**src/rtl/pc_redirect_ctrl.sv**
```systemverilog
// PC redirect sequencer: captures one jump/branch target, holds it until IF accepts it.
// Optional redirect performance counters are enabled with `define REDIRECT_PERF_EN.
module pc_redirect_ctrl #(
  parameter int PC_W  = 32,
  parameter int CNT_W = 32
) (
  input  logic             clk,
  input  logic             rst_n,
  input  logic             ex_valid,
  input  logic             ex_jump,
  input  logic             ex_jump_src,
  input  logic [PC_W-1:0]  jump_pc,
  input  logic             ex_branch_taken,
  input  logic [PC_W-1:0]  branch_pc,
  input  logic             if_stall,
  output logic             redirect_valid,
  output logic [PC_W-1:0]  redirect_pc,
  output logic             flush_ifid,
  output logic             flush_idex,
  output logic             redirect_busy,
  output logic             conflict,
  output logic [CNT_W-1:0] redirect_count,
  output logic [CNT_W-1:0] jr_count
);

  typedef enum logic [1:0] {
    IDLE     = 2'd0,
    REDIRECT = 2'd1,
    HOLD     = 2'd2
  } state_t;

  state_t          r_state;
  logic            r_active;
  logic [PC_W-1:0] r_pc;
  logic            r_conflict;
  logic            w_req;
  logic            w_accept;
  logic [PC_W-1:0] w_target;

  assign w_req    = ex_valid & (ex_jump | ex_branch_taken);
  assign w_target = ex_branch_taken ? branch_pc : jump_pc;
  assign w_accept = r_active & ~if_stall;

  // Redirect FSM: capture in IDLE, hold target until an unstalled IF cycle
  always_ff @(posedge clk) begin
    if (!rst_n) begin
      r_state    <= IDLE;
      r_active   <= 1'b0;
      r_pc       <= '0;
      r_conflict <= 1'b0;
    end else begin
      case (r_state)
        IDLE: begin
          if (w_req) begin
            r_state  <= REDIRECT;
            r_active <= 1'b1;
            r_pc     <= w_target;
            if (ex_jump & ex_branch_taken) begin
              r_conflict <= 1'b1;
            end else begin
              r_conflict <= r_conflict;
            end
          end else begin
            r_state  <= IDLE;
            r_active <= 1'b0;
          end
        end
        REDIRECT, HOLD: begin
          // Requests seen here are wrong-path and are dropped, not queued
          if (!if_stall) begin
            r_state  <= IDLE;
            r_active <= 1'b0;
          end else begin
            r_state  <= HOLD;
            r_active <= 1'b1;
          end
        end
        default: begin
          r_state  <= IDLE;
          r_active <= 1'b0;
        end
      endcase
    end
  end

  assign redirect_valid = r_active;
  assign flush_ifid     = r_active;
  assign flush_idex     = r_active;
  assign redirect_busy  = r_active;
  assign redirect_pc    = r_pc;
  assign conflict       = r_conflict;

`ifdef REDIRECT_PERF_EN
  logic             r_src_jr;
  logic [CNT_W-1:0] r_redirect_count;
  logic [CNT_W-1:0] r_jr_count;

  // Accept counters; source type is latched alongside the target
  always_ff @(posedge clk) begin
    if (!rst_n) begin
      r_src_jr         <= 1'b0;
      r_redirect_count <= '0;
      r_jr_count       <= '0;
    end else begin
      if ((r_state == IDLE) && w_req) begin
        r_src_jr <= ex_jump & ~ex_branch_taken & ex_jump_src;
      end else begin
        r_src_jr <= r_src_jr;
      end
      if (w_accept) begin
        r_redirect_count <= r_redirect_count + {{(CNT_W-1){1'b0}}, 1'b1};
        if (r_src_jr) begin
          r_jr_count <= r_jr_count + {{(CNT_W-1){1'b0}}, 1'b1};
        end else begin
          r_jr_count <= r_jr_count;
        end
      end else begin
        r_redirect_count <= r_redirect_count;
        r_jr_count       <= r_jr_count;
      end
    end
  end

  assign redirect_count = r_redirect_count;
  assign jr_count       = r_jr_count;
`else
  logic w_unused_perf;
  assign w_unused_perf  = &{1'b0, ex_jump_src, w_accept};
  assign redirect_count = '0;
  assign jr_count       = '0;
`endif

endmodule
```
**config.mk**
```make
export PLATFORM = asap7
export DESIGN_NAME = pc_redirect_ctrl
export DESIGN_NICKNAME = d
export VERILOG_FILES = /design/src/rtl/pc_redirect_ctrl.sv
export SDC_FILE = /design/constraint.sdc
export NUM_CORES = 1
export LEC_CHECK = 0
export BUFFER_PORTS_ARGS = -buffer_cell BUFx2_ASAP7_75t_R
export CAP_MARGIN = 20
export CORE_MARGIN = 2.5
export CORE_UTILIZATION = 30
export CORNER = TC
export CTS_CLUSTER_DIAMETER = 50
export CTS_CLUSTER_SIZE = 12
export DETAILED_ROUTE_END_ITERATION = 7
export PLACE_DENSITY = 0.73
export SKIP_LAST_GASP = 1
export SLEW_MARGIN = 30
export SYNTH_ARGS = -nofsm -noshare
export SYNTH_HDL_FRONTEND = slang
export SYNTH_SLANG_ARGS = --single-unit
```
**constraint.sdc**
```tcl
# times in ps, capacitances in fF
create_clock -name clk -period 220 [get_ports clk]
set_clock_uncertainty 10 [all_clocks]
set_input_delay 22 -clock clk [delete_from_list [all_inputs] [get_ports clk]]
set_output_delay 22 -clock clk [all_outputs]
set_load 10 [all_outputs]
```
==> impl_metrics.ini, run 1 <==
[power_and_ir_drop]
p_leak_nw = 34.0
peakVddDrop_mv = 4.09
p_total_w = 0.000634
powerDensity_mw_per_mm2 = 15300

[clocking]
clockBufferDepth = 2
cts.sinks = 36
clk_latency_ps = 52
cts_tree = built
htree_levels = 2
cts_root_buf = BUFx2
clk_pin_slew_ps = 33
cts_made_buffers = 5
cts-resized-gates = 0

[die]
start_util_pct = 31.2
dieArea_um2 = 234
die_w_um = 15.3
fp.coreArea_um2 = 102
row_count = 37
ios = 172
dieHeight_um = 15.3

[yosys]
syn-mean-instance-area_um2 = 0.108
synth_cell_types = 15
seq_area_frac_synth_pct = 33.0
yosysTopAreaCell = DFFHQNx1
ys.warnings.count = 1
syn_inst = 295
synth_area_leaders = DFFHQNx1 33%, BUFx2 18%, AO21x1 18%, OA211x2 12%, AND2x2 8.8%
synth_top_area_share_pct = 33.0
synthesis.area_um2 = 31.8
synth_seq_cells = 36

[routing]
wl_per_cell_um = 2.14
drcViolationCount = 0
vias = 2658
ant_nets = 0
first_iter_violations = 73
routed_wl_um = 1050
vias_per_cell = 5.41
drt_pass1_iterations = 4

[finish]
fill_cells = 557
layout_common_cells = 132 x BUFx2, 64 x AO21x1, 64 x TIELOx1, 36 x DFFHQNx1, 35 x INVx1
diodes = 0
final_nets = 487
drive_above_1_share_pct = 51.6
fin_util_pct = 40.6
design_area_um2 = 41.3
layout_commonest_cell = BUFx2
syn2layout_area_growth_pct = 30.1

[global_routing]
grt.overflow.total = 0
grt_pass1_wl_um = 1470
grt_usage_pct = 5.09
grt_pass1_vias = 2581
grt_max_degree = 19

[setup_path]
path_cells = OA211x2 > BUFx6f > AO21x1 > OA211x2
path_class = reg -> reg
critPathMaxFanout = 16
crit_path_frequent_cell = OA211x2
cp_top_family = compound AO/OA/AOI/OAI gates
path_buf_inv = 1
crit_required_ps = 261
end_kind = register
crit_path_start = r_state[0]$_SDFF_PN0_
reg2reg_from = r_state[0]$_SDFF_PN0_
crit_arrival_ps = 255
start_kind = register
cpPeakStageDelay_ps = 59
crit_slowest_cell = DFFHQNx1

[sta]
fin_setup_tns_ps = 0
finalWorstSetupSlack_ps = 5.75
tightest_slew_ps = 61.8
setup_violations = 0
period_share_pct = 97.4
period_needed_ps = 214
max_freq_mhz = 4670
slew_headroom_pct = 80.7
hold_viol_final = 0
slew_viol_final = 0
rsz0062_at_grt = no

[place]
place_area_um2 = 38.9
pre_cts_ws_ps = 9.38
io_buffers = 106
gp_congestion = 0.521
dpl.hpwl_um = 900

[run_status]
status = complete, no violations

[min_path]
hold_class = in -> reg
hold_start = jump_pc[23]

[flow_run]
drv_cap = 0
==> Yosys cell counts <==
master	n
AND2x2	32
OR2x2	1
XOR2x2	1
BUFx3	4
TIELOx1	1
BUFx2	79
DFFHQNx1	36
INVx1	35
AO21x1	64
OA211x2	33
OA21x2	1
AND4x1	1
BUFx6f	4
AND3x1	2
NAND2x2	1
==> cells by family (layout without fill, tap and decap cells) <==
family          Yosys count  in the layout  synth area share, %
flops                    36             36                 33.0
compound gates           98             98                 30.0
xor+xnor                  1              1                0.505
other cells               1             64                0.138
simple gates             37             37                 10.4
buf+inv                 122            181                 25.9
==> metal layers <==
metal  up-vias  routed length, um  GRT usage [%]
M5           0                120           3.11
M6           0                  0              0
M4          86                238           5.75
M7           -                  0              0
M1        1074                  -              -
M3         255                377           8.14
M2        1243                314           8.67
==> worst min-delay path, cell delays in order <==
cell and delay [ps]:
BUFx2 15, AO21x1 18, OA211x2 30
==> power by group <==
group | total (W) | internal, W | switching, W | leakage [nW]
clock | 0.000136 | 0.0000693 | 0.0000665 | 1.09
sequential | 0.000219 | 0.000214 | 0.00000471 | 8.12
combinational | 0.000280 | 0.0000889 | 0.000191 | 24.7
==> sequential cells by signal, summed over array words and instances (netlist names) <==
register	cells
conflict	1
flush_idex	1
r_state	2
redirect_pc	32
==> what timing repair did <==
item	in CTS	in global routing
setup buffers	0	0
hold buffers	5	16
hold endpoints to repair	4	16
==> per-stage QoR <==
step / hold WS (ps) / std cells
after floorplan: 15.3 / 358
final: 4.38 / 491
after CTS: 0.367 / 475
after detailed placement: 33.4 / 462
after global placement: 32.7 / 462
after global routing: 0.0318 / 491
==> worst paths after layout <==
check	end	depth (start not counted)	slack [ps]
max reg2reg	redirect_pc[30]$_SDFFE_PN0P_	4	6
min reg2reg	conflict$_SDFFE_PN0P_	2	57
min	redirect_pc[23]$_SDFFE_PN0P_	3	4
max	redirect_pc[30]$_SDFFE_PN0P_	4	6
==> cell type report <==
class	count	area, um^2	area share, %
timing repair buffer	138	10.5	25.3
inverter	35	1.53	3.70
multi-input combinational	136	13.0	31.5
tap	74	2.16	5.22
sequential	36	10.5	25.4
tie	64	2.80	6.77
clock buffer	8	0.889	2.15
Power figures use the tool's default switching activity.
==> run 2: changes to the inputs <==
--- a/config.mk
+++ b/config.mk
@@ -8,4 +8,5 @@
 export BUFFER_PORTS_ARGS = -buffer_cell BUFx2_ASAP7_75t_R
 export CAP_MARGIN = 20
+export CORE_ASPECT_RATIO = 1.75
 export CORE_MARGIN = 2.5
 export CORE_UTILIZATION = 30
==> constraint.sdc (replaced) <==
# times in ps, capacitances in fF
create_clock -name clk -period 220 [get_ports clk]
set_clock_uncertainty 10 [all_clocks]
set_input_delay 44 -clock clk [delete_from_list [all_inputs] [get_ports clk]]
set_output_delay 44 -clock clk [all_outputs]
set_load 10 [all_outputs]
==> run 2 against run 1 <==
Against the previous run:
- clock power rose by 11%
- critical path type is now reg -> out
- fmax fell by 0.79%
- register-to-register slack improved by 2 ps
- cell count increased by 1.0%
- count of clock-buffer cells in the layout unchanged
- die area is 1.7% higher
- core utilization about the same
- largest cell class unchanged
==> impl_metrics.ini, run 2 (synthesized netlist as in run 1, its figures left out) <==
[routing]
vias = 2583
dr_wl_m3_um = 402
top_layer = M5
wl_m4_um = 216
m2_length_um = 286
vias_per_cell = 5.21
drt_pass1_iterations = 3
drcViolationCount = 0
ant_nets = 0
first_iter_violations = 45
wl_per_cell_um = 2.10
routed_wl_um = 1040

[die]
ios = 172
fp.coreArea_um2 = 102
start_util_pct = 31.1
dieArea_um2 = 238
dieHeight_um = 18.6
row_count = 49
die_w_um = 12.8

[setup_path]
critPathMaxFanout = 4
reg2reg_from = r_state[0]$_SDFF_PN0_
rrSetupSlack_ps = 8
start_kind = register
path_class = reg -> out
rr_worst_depth = 4
end_kind = output port
crit_arrival_ps = 162
crit_required_ps = 166
crit_path_start = flush_idex$_SDFF_PN0_

[place]
dpl.hpwl_um = 917
gp_congestion = 0.515
io_buffers = 106
place_area_um2 = 39.8

[global_routing]
grt_max_degree = 21
grt.overflow.total = 0
grt_usage_pct = 5.14
grt_pass1_wl_um = 1490
grt_pass1_vias = 2675

[finish]
design_area_um2 = 41.4
largest_register_ffs = 32
final-seq-area_um2 = 10.5
fin_util_pct = 40.5
syn2layout_area_growth_pct = 30.3
drive_above_1_share_pct = 49.2
layout_common_cells = 74 x BUFx2, 64 x AO21x1, 64 x TIELOx1, 39 x BUFx3, 36 x DFFHQNx1
layout_commonest_cell = BUFx2
final_nets = 468
fill_cells = 525
diodes = 0
multi_input_area_um2 = 13.0

[power_and_ir_drop]
p_leak_nw = 34.7
powerDensity_mw_per_mm2 = 15700
seqPwrFrac_pct = 33.6
p_clk_share_pct = 23.2
peakVddDrop_mv = 3.32
power_frac_comb_pct = 43.2
p_int_w = 0.000393
netSwitchingFraction_pct = 39.7
p_switching_w = 0.000259

[clocking]
cts_tree = built
clk_latency_ps = 54
cts_setup_buffers = 0
clk_pin_slew_ps = 21
htree_levels = 2
cts_root_buf = BUFx4
cts.sinks = 36
cts_made_buffers = 5
clockBufferDepth = 2

[sta]
rsz0062_at_grt = yes
slew_headroom_pct = 79.4
setup_violations = 0
slew_viol_final = 0
period_needed_ps = 216
hold_viol_final = 0
period_share_pct = 98.2
tightest_slew_ps = 66.0
hold_ws_ps = 11.8
max_freq_mhz = 4630

[run_status]
status = complete, no violations

[min_path]
hold_class = in -> reg
hold_depth = 3
hold_start = if_stall

[flow_run]
drv_cap = 0
==> run 2: cell count changes in the layout (fill, tap and decap cells not counted), sizes merged <==
cell	delta
BUF	-19
==> run 2: power by group through the flow <==
stage / Clock [W] / Sequential [W] / Combinational, W
finish: 0.000151 / 0.000219 / 0.000281
global route: 0.000162 / 0.000220 / 0.000292
CTS: 0.000155 / 0.000219 / 0.000275
detailed placement: 0 / 0.000227 / 0.000274
global placement: 0 / 0.000227 / 0.000273
floorplan: 0 / 0.000226 / 0.000245
==> run 2: worst max-delay path, cell delays in order (launching register included) <==
cell	delay (ps)
DFFHQNx1	50
INVx1	20
BUFx3	35
==> run 2: layer usage <==
layer / vias to the layer above / track usage [%]
M1: 1036 / -
M2: 1252 / 7.49
M3: 215 / 8.76
M4: 80 / 5.52
M5: 0 / 4.18
M6: 0 / 0
M7: - / 0
==> run 2: through the flow <==
| step | power, W | setup TNS, ps | worst slack (ps) | instances |
|---|---|---|---|---|
| after floorplan | 0.000471 | 0 | 7.45 | 358 |
| after global placement | 0.000500 | 0 | 1.80 | 487 |
| after detailed placement | 0.000501 | 0 | 0.298 | 487 |
| after CTS | 0.000649 | -17.5 | -4.66 | 496 |
| after global routing | 0.000673 | -12.2 | -3.21 | 496 |
| final | 0.000652 | 0 | 4.06 | 496 |
==> run 2: area by class of cell <==
type / instances / area share (%)
timing repair buffer: 119 / 23.4
clock buffer: 8 / 2.50
tie: 64 / 6.76
sequential: 36 / 25.3
multi-input combinational: 136 / 31.4
tap: 98 / 6.90
inverter: 35 / 3.70
==> run 2: timing repair <==
item	in CTS	in global routing
setup endpoints to repair	4	33
resized for setup	0	33
endpoints found under the hold margin	1	0
hold buffers	1	0
pin swaps	0	0
==> run 2: final timing paths <==
kind,endpoint
setup reg to reg,redirect_pc[6]$_SDFFE_PN0P_
hold reg to reg,conflict$_SDFFE_PN0P_
setup / recovery,flush_ifid
hold / removal,r_state[1]$_SDFF_PN0_
==> run 3: changes to the inputs <==
--- a/config.mk
+++ b/config.mk
@@ -9,5 +9,5 @@
 export CAP_MARGIN = 20
 export CORE_ASPECT_RATIO = 1.75
-export CORE_MARGIN = 2.5
+export CORE_MARGIN = 1
 export CORE_UTILIZATION = 30
 export CORNER = TC
--- a/constraint.sdc
+++ b/constraint.sdc
@@ -4,3 +4,3 @@
 set_input_delay 44 -clock clk [delete_from_list [all_inputs] [get_ports clk]]
 set_output_delay 44 -clock clk [all_outputs]
-set_load 10 [all_outputs]
+set_load 2 [all_outputs]
==> run 3 against run 2 <==
Against the previous run:
- global-route usage is 1.4 points higher
- combinational power is 42% lower
- first-iteration DRC count is 40% lower
- wire length is 22% lower
- largest cell class unchanged
- sequential share of layout area is 0.40 points higher
- cell count stayed put
- non-clock buffer count is 1 lower
==> impl_metrics.ini, run 3 (synthesized netlist as in run 1, its figures left out) <==
[die]
ios = 172
start_util_pct = 30.5
die_w_um = 9.78
dieArea_um2 = 153
row_count = 50
dieHeight_um = 15.6
fp.coreArea_um2 = 104

[finish]
multi_input_area_um2 = 13.0
fill_cells = 579
layout_common_cells = 108 x BUFx2, 64 x AO21x1, 64 x TIELOx1, 36 x DFFHQNx1, 35 x INVx1
stdcell_count = 496
syn2layout_area_growth_pct = 28.3
drive_above_1_share_pct = 49.0
final-seq-area_um2 = 10.5
diodes = 0
layout_commonest_cell = BUFx2
design_area_um2 = 40.8
final_nets = 467
largest_register_ffs = 32

[sta]
setup_violations = 0
rsz0062_at_grt = no
max_freq_mhz = 4690
period_needed_ps = 213
slew_headroom_pct = 81.1
slew_viol_final = 0
period_share_pct = 97.0
fin_setup_tns_ps = 0
tightest_slew_ps = 60.4
hold_viol_final = 0

[setup_path]
r2r-end = redirect_pc[3]$_SDFFE_PN0P_
critPathMaxFanout = 18
rrSetupSlack_ps = 7
path_cells = OA211x2 > BUFx6f > AO21x1 > OA211x2
cp_top_family = compound AO/OA/AOI/OAI gates
path_class = reg -> reg
rr_worst_depth = 4
crit_slowest_cell = DFFHQNx1
path_buf_inv = 1
start_kind = register
crit_path_frequent_cell = OA211x2
cp.depth = 4
crit_path_start = r_state[0]$_SDFF_PN0_
end_kind = register
cpPeakStageDelay_ps = 56
crit_arrival_ps = 255
reg2reg_from = r_state[0]$_SDFF_PN0_
crit_required_ps = 262
cp-endpoint = redirect_pc[3]$_SDFFE_PN0P_

[clocking]
cts_root_buf = BUFx4
cts_tree = built
htree_levels = 2
cts.sinks = 36
clk_pin_slew_ps = 20
cts-resized-gates = 0
cts_setup_buffers = 0
cts_made_buffers = 5
clk_latency_ps = 54
clockBufferDepth = 2

[power_and_ir_drop]
powerDensity_mw_per_mm2 = 12500
peakVddDrop_mv = 2.93
p_leak_nw = 32.8

[global_routing]
use_m4_pct = 3.52
grt_pass1_wl_um = 1270
top_usage_layer = M3
grt_pass1_vias = 2824
grt_usage_pct = 6.52
use_m2_pct = 11.0
grt_max_degree = 19
use_m3_pct = 12.8
grt.overflow.total = 0

[routing]
vias_per_cell = 5.24
routed_wl_um = 816
vias = 2598
wl_per_cell_um = 1.65
drcViolationCount = 0
ant_nets = 0
first_iter_violations = 27
drt_pass1_iterations = 2

[flow_run]
drv_cap = 0

[place]
dp.cells = 488
gp_congestion = 0.509
place_area_um2 = 39.9
io_buffers = 106
dpl.hpwl_um = 662

[min_path]
hold_depth = 3
hold_class = in -> reg

[run_status]
status = complete, no violations
==> run 3: cell types whose count changed in the layout (fill, tap and decap cells not counted) <==
| cell | delta |
|---|---|
| BUFx10 | -1 |
| BUFx3 | -36 |
| BUFx6f | +2 |
| BUFx4f | -1 |
| BUFx2 | +34 |
==> run 3: per-stage QoR <==
step                      total power [W]  worst slack (ps)  util, %  hold slack, ps
after floorplan                  0.000360              7.45        -            37.3
after global placement           0.000388              5.01     38.3            54.5
after detailed placement         0.000389              4.68     38.3            55.0
after CTS                        0.000513              4.15     39.1            10.1
after global routing             0.000527             0.227     39.1            10.7
final                            0.000510              6.59     39.1            12.0
==> run 3: worst min-delay path: stages <==
cell    delay [ps]
BUFx2           15
BUFx2           17
AND3x1          15
==> run 3: final cells by class <==
cell class                 instances  share of cell area (%)
clock buffer                       7                    1.93
inverter                          35                    3.75
multi-input combinational        136                    31.9
sequential                        36                    25.7
tap                              100                    7.15
tie                               64                    6.86
timing repair buffer             118                    22.6
==> run 3: worst min path at each step <==
stage	end	start
6_report	r_state[1]$_SDFF_PN0_	if_stall
4_1_cts	r_state[1]$_SDFF_PN0_	if_stall
5_1_grt	r_state[1]$_SDFF_PN0_	if_stall
2_1_floorplan	r_state[1]$_SDFF_PN0_	if_stall
3_3_place_gp	r_state[1]$_SDFF_PN0_	if_stall
3_5_place_dp	r_state[1]$_SDFF_PN0_	if_stall
==> run 3: repair_timing <==
item / in CTS / in global routing
setup endpoints to repair: 0 / 8
hold buffers: 1 / 0
hold endpoints to repair: 1 / 0
==> run 3: per-layer routing <==
metal  up-vias  wire length (um)
M4          81               102
M6           0                 0
M7           -                 0
M5           0               100
M3         209               360
M1        1033                 -
M2        1275               253
==> run 3: power by group <==
group | total [W] | leakage (nW) | internal (W) | switching, W
Clock | 0.000128 | 0.972 | 0.0000646 | 0.0000636
Sequential | 0.000219 | 8.12 | 0.000214 | 0.00000480
Combinational | 0.000163 | 23.7 | 0.0000849 | 0.0000777
Total | 0.000510 | 32.8 | 0.000364 | 0.000146
